**src/rtl/sw_pe.sv**
```systemverilog
// Smith-Waterman systolic processing element: one query char, linear gap.
// Optional SW_MAXPOS_EN tracks the column of this PE's best score.
module sw_pe #(
    parameter int CHAR_W   = 2,
    parameter int SCORE_W  = 16,
    parameter int MATCH    = 2,
    parameter int MISMATCH = 1,
    parameter int GAP      = 1,
    parameter int POS_W    = 16
) (
    input  logic               clock,
    input  logic               reset,
    input  logic               q_load,
    input  logic [CHAR_W-1:0]  q_char,
    input  logic               in_valid,
    input  logic               in_sos,
    input  logic [CHAR_W-1:0]  in_char,
    input  logic [SCORE_W-1:0] in_h,
    input  logic [SCORE_W-1:0] in_max,
    output logic               out_valid,
    output logic               out_sos,
    output logic [CHAR_W-1:0]  out_char,
    output logic [SCORE_W-1:0] out_h,
    output logic [SCORE_W-1:0] out_max,
    output logic               q_loaded,
    output logic [POS_W-1:0]   pe_max_pos
);

    localparam int EW = SCORE_W + 2;
    localparam logic signed [EW-1:0] SAT = {2'b00, {SCORE_W{1'b1}}};

    logic [CHAR_W-1:0]  q;
    logic [SCORE_W-1:0] h_self;
    logic [SCORE_W-1:0] h_diag;
    logic [SCORE_W-1:0] pe_max;

    logic [SCORE_W-1:0] diag;
    logic [SCORE_W-1:0] up;
    logic [SCORE_W-1:0] pe_max_eff;
    logic signed [EW-1:0] diag_x;
    logic signed [EW-1:0] up_x;
    logic signed [EW-1:0] left_x;
    logic signed [EW-1:0] s_x;
    logic signed [EW-1:0] t_d;
    logic signed [EW-1:0] t_u;
    logic signed [EW-1:0] t_l;
    logic signed [EW-1:0] best;
    logic [SCORE_W-1:0] h_new;
    logic [SCORE_W-1:0] pe_max_new;
    logic [SCORE_W-1:0] max_new;

    // Signed headroom keeps negative candidates and overflow visible before clamping.
    always_comb begin
        diag       = in_sos ? '0 : h_diag;
        up         = in_sos ? '0 : h_self;
        pe_max_eff = in_sos ? '0 : pe_max;
        diag_x     = {2'b00, diag};
        up_x       = {2'b00, up};
        left_x     = {2'b00, in_h};
        s_x        = (q == in_char) ? EW'(MATCH) : EW'(-MISMATCH);
        t_d        = diag_x + s_x;
        t_u        = up_x - EW'(GAP);
        t_l        = left_x - EW'(GAP);
        best       = '0;
        if (t_d > best) best = t_d;
        if (t_u > best) best = t_u;
        if (t_l > best) best = t_l;
        if (best > SAT) best = SAT;
        h_new      = best[SCORE_W-1:0];
        pe_max_new = (pe_max_eff > h_new) ? pe_max_eff : h_new;
        max_new    = (in_max > pe_max_new) ? in_max : pe_max_new;
    end

    always_ff @(posedge clock or negedge reset) begin
        if (!reset) begin
            q         <= '0;
            q_loaded  <= 1'b0;
            h_self    <= '0;
            h_diag    <= '0;
            pe_max    <= '0;
            out_valid <= 1'b0;
            out_sos   <= 1'b0;
            out_char  <= '0;
            out_h     <= '0;
            out_max   <= '0;
        end else begin
            if (q_load) begin
                q        <= q_char;
                q_loaded <= 1'b1;
            end
            out_valid <= in_valid;
            if (in_valid) begin
                out_sos  <= in_sos;
                out_char <= in_char;
                if (q_loaded) begin
                    h_self  <= h_new;
                    h_diag  <= in_h;
                    pe_max  <= pe_max_new;
                    out_h   <= h_new;
                    out_max <= max_new;
                end else begin
                    out_h   <= '0;
                    out_max <= in_max;
                end
            end
        end
    end

`ifdef SW_MAXPOS_EN
    logic [POS_W-1:0] col;
    logic [POS_W-1:0] col_eff;
    logic [POS_W-1:0] max_pos;

    // col holds the index the next non-sos beat will take.
    assign col_eff    = in_sos ? '0 : col;
    assign pe_max_pos = max_pos;

    always_ff @(posedge clock or negedge reset) begin
        if (!reset) begin
            col     <= '0;
            max_pos <= '0;
        end else if (in_valid) begin
            col <= col_eff + POS_W'(1);
            if (q_loaded && h_new > pe_max_eff) begin
                max_pos <= col_eff;
            end else if (in_sos) begin
                max_pos <= '0;
            end
        end
    end
`else
    assign pe_max_pos = '0;
`endif

endmodule
```
**config.mk**
```make
export PLATFORM = ihp-sg13g2
export DESIGN_NAME = sw_pe
export DESIGN_NICKNAME = d
export VERILOG_FILES = /design/src/rtl/sw_pe.sv
export SDC_FILE = /design/constraint.sdc
export NUM_CORES = 1
export LEC_CHECK = 0
export BUFFER_PORTS_ARGS = -buffer_cell sg13g2_buf_1
export CORE_ASPECT_RATIO = 1.25
export CORE_MARGIN = 24
export CORE_UTILIZATION = 40
export DETAILED_ROUTE_END_ITERATION = 16
export PLACE_DENSITY_LB_ADDON = 0.12
export SETUP_SLACK_MARGIN = 0.2
export SYNTH_ARGS = -nofsm -noshare
export SYNTH_HDL_FRONTEND = slang
export SYNTH_SLANG_ARGS = --single-unit
```
**constraint.sdc**
```tcl
create_clock -name clock -period 6.4 [get_ports clock]
set_input_delay 0.64 -clock clock [delete_from_list [all_inputs] [get_ports clock]]
set_output_delay 0.64 -clock clock [all_outputs]
set_load 0.01 [all_outputs]
```
==> flow_summary.toml, run 1 <==
[yosys]
postSynthAreaPerCell_um2 = 12.2
ys_types = 36
synth_largest_area_cell = "dfrbpq_1"
synth.area.top_cells = "dfrbpq_1, o21ai_1, nand2_1"
synth-main-ff-cell = "dfrbpq_1"
yosysWarnings = 1
yosysSeqAreaShare_pct = 23.9
synth-compound-area-share_pct = 22.4
synth_xor_xnor_area_share_pct = 4.49
netlist_area_um2 = 17800
ys_ff_latch = 87
synthSimpleGateAreaFrac_pct = 33.4
synthCells = 1465
synth_top_cell_area_share_pct = 23.9
muxShareOfSynthArea_pct = 6.02
synth_comb_area_leader = "simple AND/OR/NAND/NOR gates"

[critical_path]
crit_fanout = 8
critPathLaunchType = "input pin"
arrival_ps = 6050
crit_slowest_cell = "nor4_1"
path_class = "input pin to flip-flop"
max_stage_delay_ps = 290
r2r_cells = 35
end_kind = "flip-flop"
cp.required_ps = 6570
cpMostUsedCell = "or4_1"

[global_routing]
grt_pass1_wl_mm = 74.3
track_usage_pct = 9.63
grt_pass1_vias = 10694
grt_antenna_before_repair = 0
grt-ovfl-total = 0
grt_start_max_net_pins = 17

[die]
chipHeight_um = 284
io_pins = 94
initial_core_util_pct = 40.9
rows = 61
nWellTaps = 0
die-area_um2 = 67200
coreArea_um2 = 43500
die_w_um = 237

[detailed_routing]
drc_errors = 0
routedWlPerCell_um = 30.6
dr.pass1.iters = 5
ant_nets = 0
drt-initial-drc-count = 820
vias_per_cell = 6.94
vias = 11256
wirelength_mm = 49.6

[power]
p_per_area_nw_per_um2 = 188
leakage_nw = 1560
ir_worst_vdd_mv = 4.06

[placement]
globalplace.congestion = 0.494
numPortBuffers = 77
dp_hpwl_mm = 40.6
dp_cells = 1581

[timing]
finalMaxSlewViolations = 0
max_slew.worst_pin.slew_ps = 440
max_clock_freq_mhz = 170
setup_viol = 0
worst_slew_margin_rel_pct = 82.5
hold_violations = 0
finClkSkew_ps = 14.1
period_minus_slack_ps = 5880
fin_crit_sh_pct = 91.9
rsz0062_at_grt = "no"
drv_fanout = 1

[clock_network]
cts_buffers = 17
path_clk_slew_ps = 30
hold_buffers = 0
clock_latency_ps = 310
cts_tree = "done"
clockRootBuffer = "buf_8"
htree_num_levels = 4
clockBufferDepth = 2
clock_sinks = 87

[status]
outcome = "finished with violations"
violations = "fanout limit"

[finish]
finalNonFillerCells = 1621
fillers = 2816
utilization_pct = 45.0
seqCellArea_um2 = 4260
n_antenna_cell = 0
multi_input_comb_area_um2 = 11800
layout.nets = 1655
layout-drive-gt1-share_pct = 4.87
syn_to_final_growth_pct = 9.87

[run]
max_cap_violations = 0

[min_path]
hold_path_class = "flip-flop to flip-flop"
worstHoldPathCells = 2
-- what timing repair did --
action | CTS | global route
pin swaps | 0 | 14
endpoints found under the setup margin | 1 | 15
resized for setup | 1 | 14
setup buffers | 0 | 14
-- logic make-up after synthesis --
group,Yosys count
AND/OR/NAND/NOR,655
multiplexers,58
AO/OA/AOI/OAI,390
flip-flops,87
other,1
buffers and inverters,219
XOR/XNOR,55
-- per-stage QoR --
| stage | instance area, µm² | setup slack, ps | setup TNS (ps) | hold WS (ps) | total power, mW |
|---|---|---|---|---|---|
| after floorplan | 17900 | 1020 | 0 | 260 | 2.53 |
| after global placement | 18600 | -3.91 | -6.82 | 272 | 3.07 |
| after detailed placement | 18600 | -126 | -1490 | 277 | 3.07 |
| after CTS | 19400 | 229 | 0 | 286 | 3.67 |
| after global routing | 19600 | 157 | 0 | 298 | 3.93 |
| final | 19600 | 519 | 0 | 284 | 3.68 |
-- path summary, 6_finish.rpt --
path	start	to	slack (ps)
max	in_char[0]	out_max[8]	520
min	pe_max[15]	pe_max[15]	280
max reg2reg	h_diag[11]	out_max[8]	620
min reg2reg	pe_max[15]	pe_max[15]	280
max in group asynchronous	reset	h_self[7]	4870
min in group asynchronous	reset	out_h[4]	590
-- flip-flops by register name, indices dropped and copies added, names as in the netlist, 2 cells and up --
name      count
q             2
out_max      16
pe_max       16
h_self       16
h_diag       16
out_char      2
out_h        16
-- final cells by class --
cell class / count / share of cell area [%]
clock buffer: 17 / 3.83
clock inverter: 9 / 0.250
inverter: 51 / 1.42
multi-input combinational: 1158 / 60.5
sequential: 87 / 21.8
tie: 16 / 0.594
timing repair buffer: 283 / 11.6
-- critical path: cells and delay by family --
family / cells / cell delay (ps)
mux: 2 / 320
simple gates: 13 / 2310
buf+inv: 8 / 1010
compound gates: 11 / 1480
xor+xnor: 1 / 280
-- metal layers --
layer | up-vias | GRT usage (%) | routed length, µm
Metal1 | 5475 | - | -
Metal2 | 5282 | 24.6 | 24900
Metal3 | 497 | 14.3 | 20700
Metal4 | 2 | 0.712 | 4010
Metal5 | - | 0 | 3
-- layout by cell type (no fill, tap or decap), drive strengths merged, types with 44 or more instances in the layout --
master  instances
inv            60
and2           47
nand2b         51
nor2          102
mux2           57
nand2         166
dfrbpq         87
nand3          49
a221oi         47
a21oi          94
buf           300
o21ai         185
nor3           44
-- cells in the mapped netlist, types with 9 or more instances --
| library cell | instances |
|---|---|
| or2_1 | 34 |
| or3_1 | 27 |
| a221oi_1 | 47 |
| xor2_1 | 16 |
| buf_2 | 37 |
| a21oi_1 | 90 |
| nor3_1 | 43 |
| mux2_1 | 57 |
| nand3_1 | 49 |
| o21ai_1 | 185 |
| and3_1 | 12 |
| inv_1 | 51 |
| a21o_1 | 28 |
| and4_1 | 9 |
| xnor2_1 | 39 |
| nand4_1 | 22 |
| or4_1 | 19 |
| dfrbpq_1 | 87 |
| nand2b_1 | 51 |
| a22oi_1 | 36 |
| nor2b_1 | 33 |
| nor2_1 | 99 |
| and2_1 | 47 |
| nor4_1 | 28 |
| buf_1 | 116 |
| nand2_1 | 165 |
-- report_power, final --
part	switching (mW)	internal (mW)	total [mW]
clock	0.203	0.379	0.583
sequential	0.125	1.02	1.14
combinational	1.14	0.824	1.96
Power figures use the tool's default switching activity.
==> inputs of run 2 (changes only) <==
==> constraint.sdc (replaced) <==
create_clock -name clock -period 6.4 [get_ports clock]
set_input_delay 0.32 -clock clock [delete_from_list [all_inputs] [get_ports clock]]
set_output_delay 0.32 -clock clock [all_outputs]
set_load 0.01 [all_outputs]
==> flow_summary.toml, run 2 (synthesis gave the netlist of run 1 again) <==
[critical_path]
arrival_ps = 6060
cpMostUsedCell = "buf_1"
crit_slowest_cell = "or4_1"
crit_fanout = 8
rr_startpoint = "h_diag[11]"
critPathLaunchType = "flip-flop"
critical_path.startpoint = "h_diag[11]"
path_class = "flip-flop to flip-flop"
end_kind = "flip-flop"
cp.required_ps = 6570
max_stage_delay_ps = 270

[status]
violations = "fanout limit"
outcome = "finished with violations"

[global_routing]
grt_pass1_wl_mm = 73.9
grt_start_max_net_pins = 17
grt_pass1_vias = 10572
grt_antenna_before_repair = 0
track_usage_pct = 9.59
grt-ovfl-total = 0

[detailed_routing]
routedWlPerCell_um = 30.6
drc_errors = 0
vias = 11140
dr_wl_metal4_mm = 4.02
ant_nets = 0
vias_per_cell = 6.90
drt-initial-drc-count = 715
wirelength_mm = 49.5
metal3_length_mm = 20.3
dr.pass1.iters = 5
wl_metal2_mm = 25.2

[clock_network]
hold_buffers = 0
clock_sinks = 87
clockBufferDepth = 2
clockRootBuffer = "buf_8"
path_clk_slew_ps = 30
htree_num_levels = 4
cts_buffers = 17
clock_latency_ps = 310
cts_tree = "done"

[finish]
layout-drive-gt1-share_pct = 5.26
most-common-layout-cells = "buf_1, o21ai_1, nand2_1"
syn_to_final_growth_pct = 9.57
layout.nets = 1649
layout_commonest_cell = "buf_1"
utilization_pct = 44.8
n_antenna_cell = 0

[power]
leakage_nw = 1570
power_frac_clock_pct = 15.8
sequentialPowerShare_pct = 31.1
p_per_area_nw_per_um2 = 187
internal_power_mw = 2.19
ir_worst_vdd_mv = 4.23
combPwrFrac_pct = 53.1
switching_share_pct = 40.0
switching_power_mw = 1.46

[placement]
globalplace.congestion = 0.525
dp_hpwl_mm = 40.2
pre_cts_ws_ps = 194
numPortBuffers = 77

[run]
max_cap_violations = 0

[timing]
layout_setup_ws_ps = 503
rsz0062_at_grt = "no"
hold_violations = 0
period_minus_slack_ps = 5900
max_clock_freq_mhz = 170
finClkSkew_ps = 6.65
worst_slew_margin_rel_pct = 84.4
drv_fanout = 1
setup_viol = 0
max_slew.worst_pin.slew_ps = 391
fin_crit_sh_pct = 92.1
tns_ps = 0
finalMaxSlewViolations = 0

[die]
rows = 61
io_pins = 94
chipHeight_um = 284
die-area_um2 = 67200
die_w_um = 237
coreArea_um2 = 43500
initial_core_util_pct = 40.9
nWellTaps = 0

[min_path]
hold_path_class = "input pin to flip-flop"
min_from = "q_char[1]"
## run 2: cell type report
type / count / area [µm²]
fillers: 2815 / 24000
multi-input cells: 1158 / 11900
flip-flops and latches: 87 / 4270
repair buffers: 277 / 2150
clock buffers: 17 / 749
inverters: 51 / 278
tie cells: 16 / 116
clock inverters: 9 / 49.0
## run 2: through the flow
step / hold WS, ps / std cells / cell area, µm² / power [mW]
6_report: 205 / 1615 / 19500 / 3.66
5_1_grt: 159 / 1615 / 19500 / 3.92
4_1_cts: 184 / 1579 / 19100 / 3.63
3_5_place_dp: 280 / 1553 / 18300 / 3.03
3_3_place_gp: 278 / 1553 / 18300 / 3.03
2_1_floorplan: 260 / 1480 / 17900 / 2.53
## run 2: timing repair
action | in CTS | in global routing
endpoints found under the hold margin | 0 | 0
setup endpoints to repair | 0 | 15
setup buffers | 0 | 36
resized for setup | 0 | 35
## run 2: worst max-delay path, delay by kind of cell, from the launching register on
kind,cells,cell delay (ps)
buffers and inverters,10,1190
multiplexers,2,310
flip-flops,1,230
AO/OA/AOI/OAI,11,1440
AND/OR/NAND/NOR,14,2590
## run 2: power by group through the flow
stage / Sequential (mW) / Combinational, mW / Clock, mW
5_1_grt: 1.16 / 2.14 / 0.613
3_5_place_dp: 1.14 / 1.89 / 0
3_3_place_gp: 1.14 / 1.89 / 0
2_1_floorplan: 1.10 / 1.43 / 0
6_report: 1.14 / 1.94 / 0.578
4_1_cts: 1.14 / 1.90 / 0.588
## run 2: worst paths after layout
kind | end | slack [ps] | cells past startpoint
max reg2reg | out_max[0] | 500 | 37
min in group asynchronous | out_h[8] | 290 | 1
max | out_max[0] | 500 | 37
min reg2reg | out_h[13] | 290 | 2
max in group asynchronous | out_h[15] | 5080 | 5
min | q[1] | 210 | 2
## run 2: routing by layer
layer   vias up  track usage, %  share of wire, %
Metal5        -               0             0.010
Metal4        2           0.809               8.1
Metal3      473            14.0                41
Metal2     5202            24.7                51
Metal1     5463               -                 -
==> inputs of run 3 (changes only) <==
--- a/config.mk
+++ b/config.mk
@@ -7,7 +7,7 @@
 export LEC_CHECK = 0
 export BUFFER_PORTS_ARGS = -buffer_cell sg13g2_buf_1
 export CORE_ASPECT_RATIO = 1.25
-export CORE_MARGIN = 24
+export CORE_MARGIN = 17
 export CORE_UTILIZATION = 40
 export DETAILED_ROUTE_END_ITERATION = 16
 export PLACE_DENSITY_LB_ADDON = 0.12
==> flow_summary.toml, run 3 (synthesis gave the netlist of run 1 again) <==
[status]
outcome = "finished with violations"
violations = "fanout limit"

[placement]
dp_hpwl_mm = 40.6
numPortBuffers = 77
pre_cts_ws_ps = 241
globalplace.congestion = 0.509

[finish]
layout_commonest_cell = "buf_1"
utilization_pct = 44.9
most-common-layout-cells = "buf_1, o21ai_1, nand2_1"
n_antenna_cell = 0
syn_to_final_growth_pct = 9.55
layout-drive-gt1-share_pct = 4.32
layout.nets = 1653

[global_routing]
grt_pass1_wl_mm = 75.2
track_usage_pct = 10.9
grt_pass1_vias = 10854
grt_antenna_before_repair = 0
grt_start_max_net_pins = 17
grt-ovfl-total = 0

[critical_path]
crit_slowest_cell = "or4_1"
critical_path.startpoint = "q[0]"
end_kind = "flip-flop"
cp.required_ps = 6570
max_stage_delay_ps = 270
r2r_cells = 37
cpMostUsedCell = "o21ai_1"
rr_startpoint = "q[0]"
critPathLaunchType = "flip-flop"
path_class = "flip-flop to flip-flop"
arrival_ps = 5950
critical_path_depth = 37
cp_top_family = "compound AO/OA/AOI/OAI gates"
reg2reg_to = "out_max[2]"
cp.buffers_inverters = 10
crit_fanout = 8
r2r_slack_ps = 620
crit_path_end = "out_max[2]"

[die]
die_w_um = 223
die-area_um2 = 60100
io_pins = 94
coreArea_um2 = 43400
chipHeight_um = 270
nWellTaps = 0
initial_core_util_pct = 41.0
rows = 61

[detailed_routing]
vias_per_cell = 6.97
drt-initial-drc-count = 1020
wl_metal2_mm = 25.0
metal3_length_mm = 20.2
vias = 11290
drc_errors = 0
dr.pass1.iters = 5
ant_nets = 0
wirelength_mm = 49.8
routedWlPerCell_um = 30.8
dr_wl_metal4_mm = 4.54

[timing]
rsz0062_at_grt = "no"
fin_crit_sh_pct = 90.3
finClkSkew_ps = 13.4
layout_setup_ws_ps = 623
period_minus_slack_ps = 5780
max_clock_freq_mhz = 173
max_slew.worst_pin.slew_ps = 401
tns_ps = 0
worst_slew_margin_rel_pct = 84.0
drv_fanout = 1
finalMaxSlewViolations = 0
hold_violations = 0
setup_viol = 0
whs_ps = 212

[run]
max_cap_violations = 0

[power]
ir_worst_vdd_mv = 4.42
p_per_area_nw_per_um2 = 187
leakage_nw = 1560
p_total_mw = 3.65

[clock_network]
clockBufferDepth = 2
htree_num_levels = 4
clock_sinks = 87
clockRootBuffer = "buf_8"
clock_latency_ps = 310
cts_buffers = 17
cts_tree = "done"
path_clk_slew_ps = 30

[min_path]
worstHoldPathCells = 2
hold_path_class = "input pin to flip-flop"
## run 3: cell count changes in the layout (fill, tap and decap cells not counted), moves of 2 or more
| cell | previous run | this run |
|---|---|---|
| buf_1 | 240 | 252 |
| buf_2 | 30 | 21 |
| dfrbpq_1 | 85 | 87 |
| dfrbpq_2 | 2 | 0 |
| nand2_1 | 163 | 165 |
| nand2_2 | 3 | 1 |
| nor3_1 | 40 | 42 |
| nor3_2 | 4 | 2 |
## run 3: timing repair
action	in CTS	in global routing
gates resized for setup	0	26
hold buffers	0	0
setup buffers	0	28
endpoints found under the setup margin	0	15
## run 3: cell type report
cell class	count	area (µm²)
clock inverter	9	49.0
tie	16	116
timing repair buffer	281	2170
multi-input combinational	1158	11900
fill	2790	23900
sequential	87	4260
clock buffer	17	749
inverter	51	278
## run 3: routing by layer
metal   up-vias  global-route usage, %  part of all wire (%)
Metal3      558                   15.7                    41
Metal2     5251                   28.0                    50
Metal1     5473                      -                     -
Metal5        -                      0                 0.020
Metal4        8                   1.06                   9.1
## run 3: through the flow
stage,instances,area [µm²]
2_1_floorplan,1480,17900
6_report,1619,19500
5_1_grt,1619,19500
4_1_cts,1591,19200
3_5_place_dp,1565,18400
3_3_place_gp,1565,18400
## run 3: where the power goes
part,internal [mW],switching [mW]
clock network,0.379,0.203
logic,0.791,1.14
registers,1.02,0.120
total,2.19,1.47
## run 3: worst reg2reg max path, delay by kind of cell (launching register included)
family	cells	stage delay, ps
AO/OA/AOI/OAI	18	2300
XOR/XNOR	1	160
buffers and inverters	10	1400
flip-flops	1	220
multiplexers	1	220
AND/OR/NAND/NOR	7	1340
## run 3: worst min path at each step
stage,from,end,slack (ps)
2_1_floorplan,pe_max[15],pe_max[15],260
3_3_place_gp,pe_max[15],pe_max[15],270
3_5_place_dp,out_h[1],out_h[1],280
4_1_cts,q_char[0],q[0],180
5_1_grt,q_char[0],q[0],180
6_report,q_char[0],q[0],210
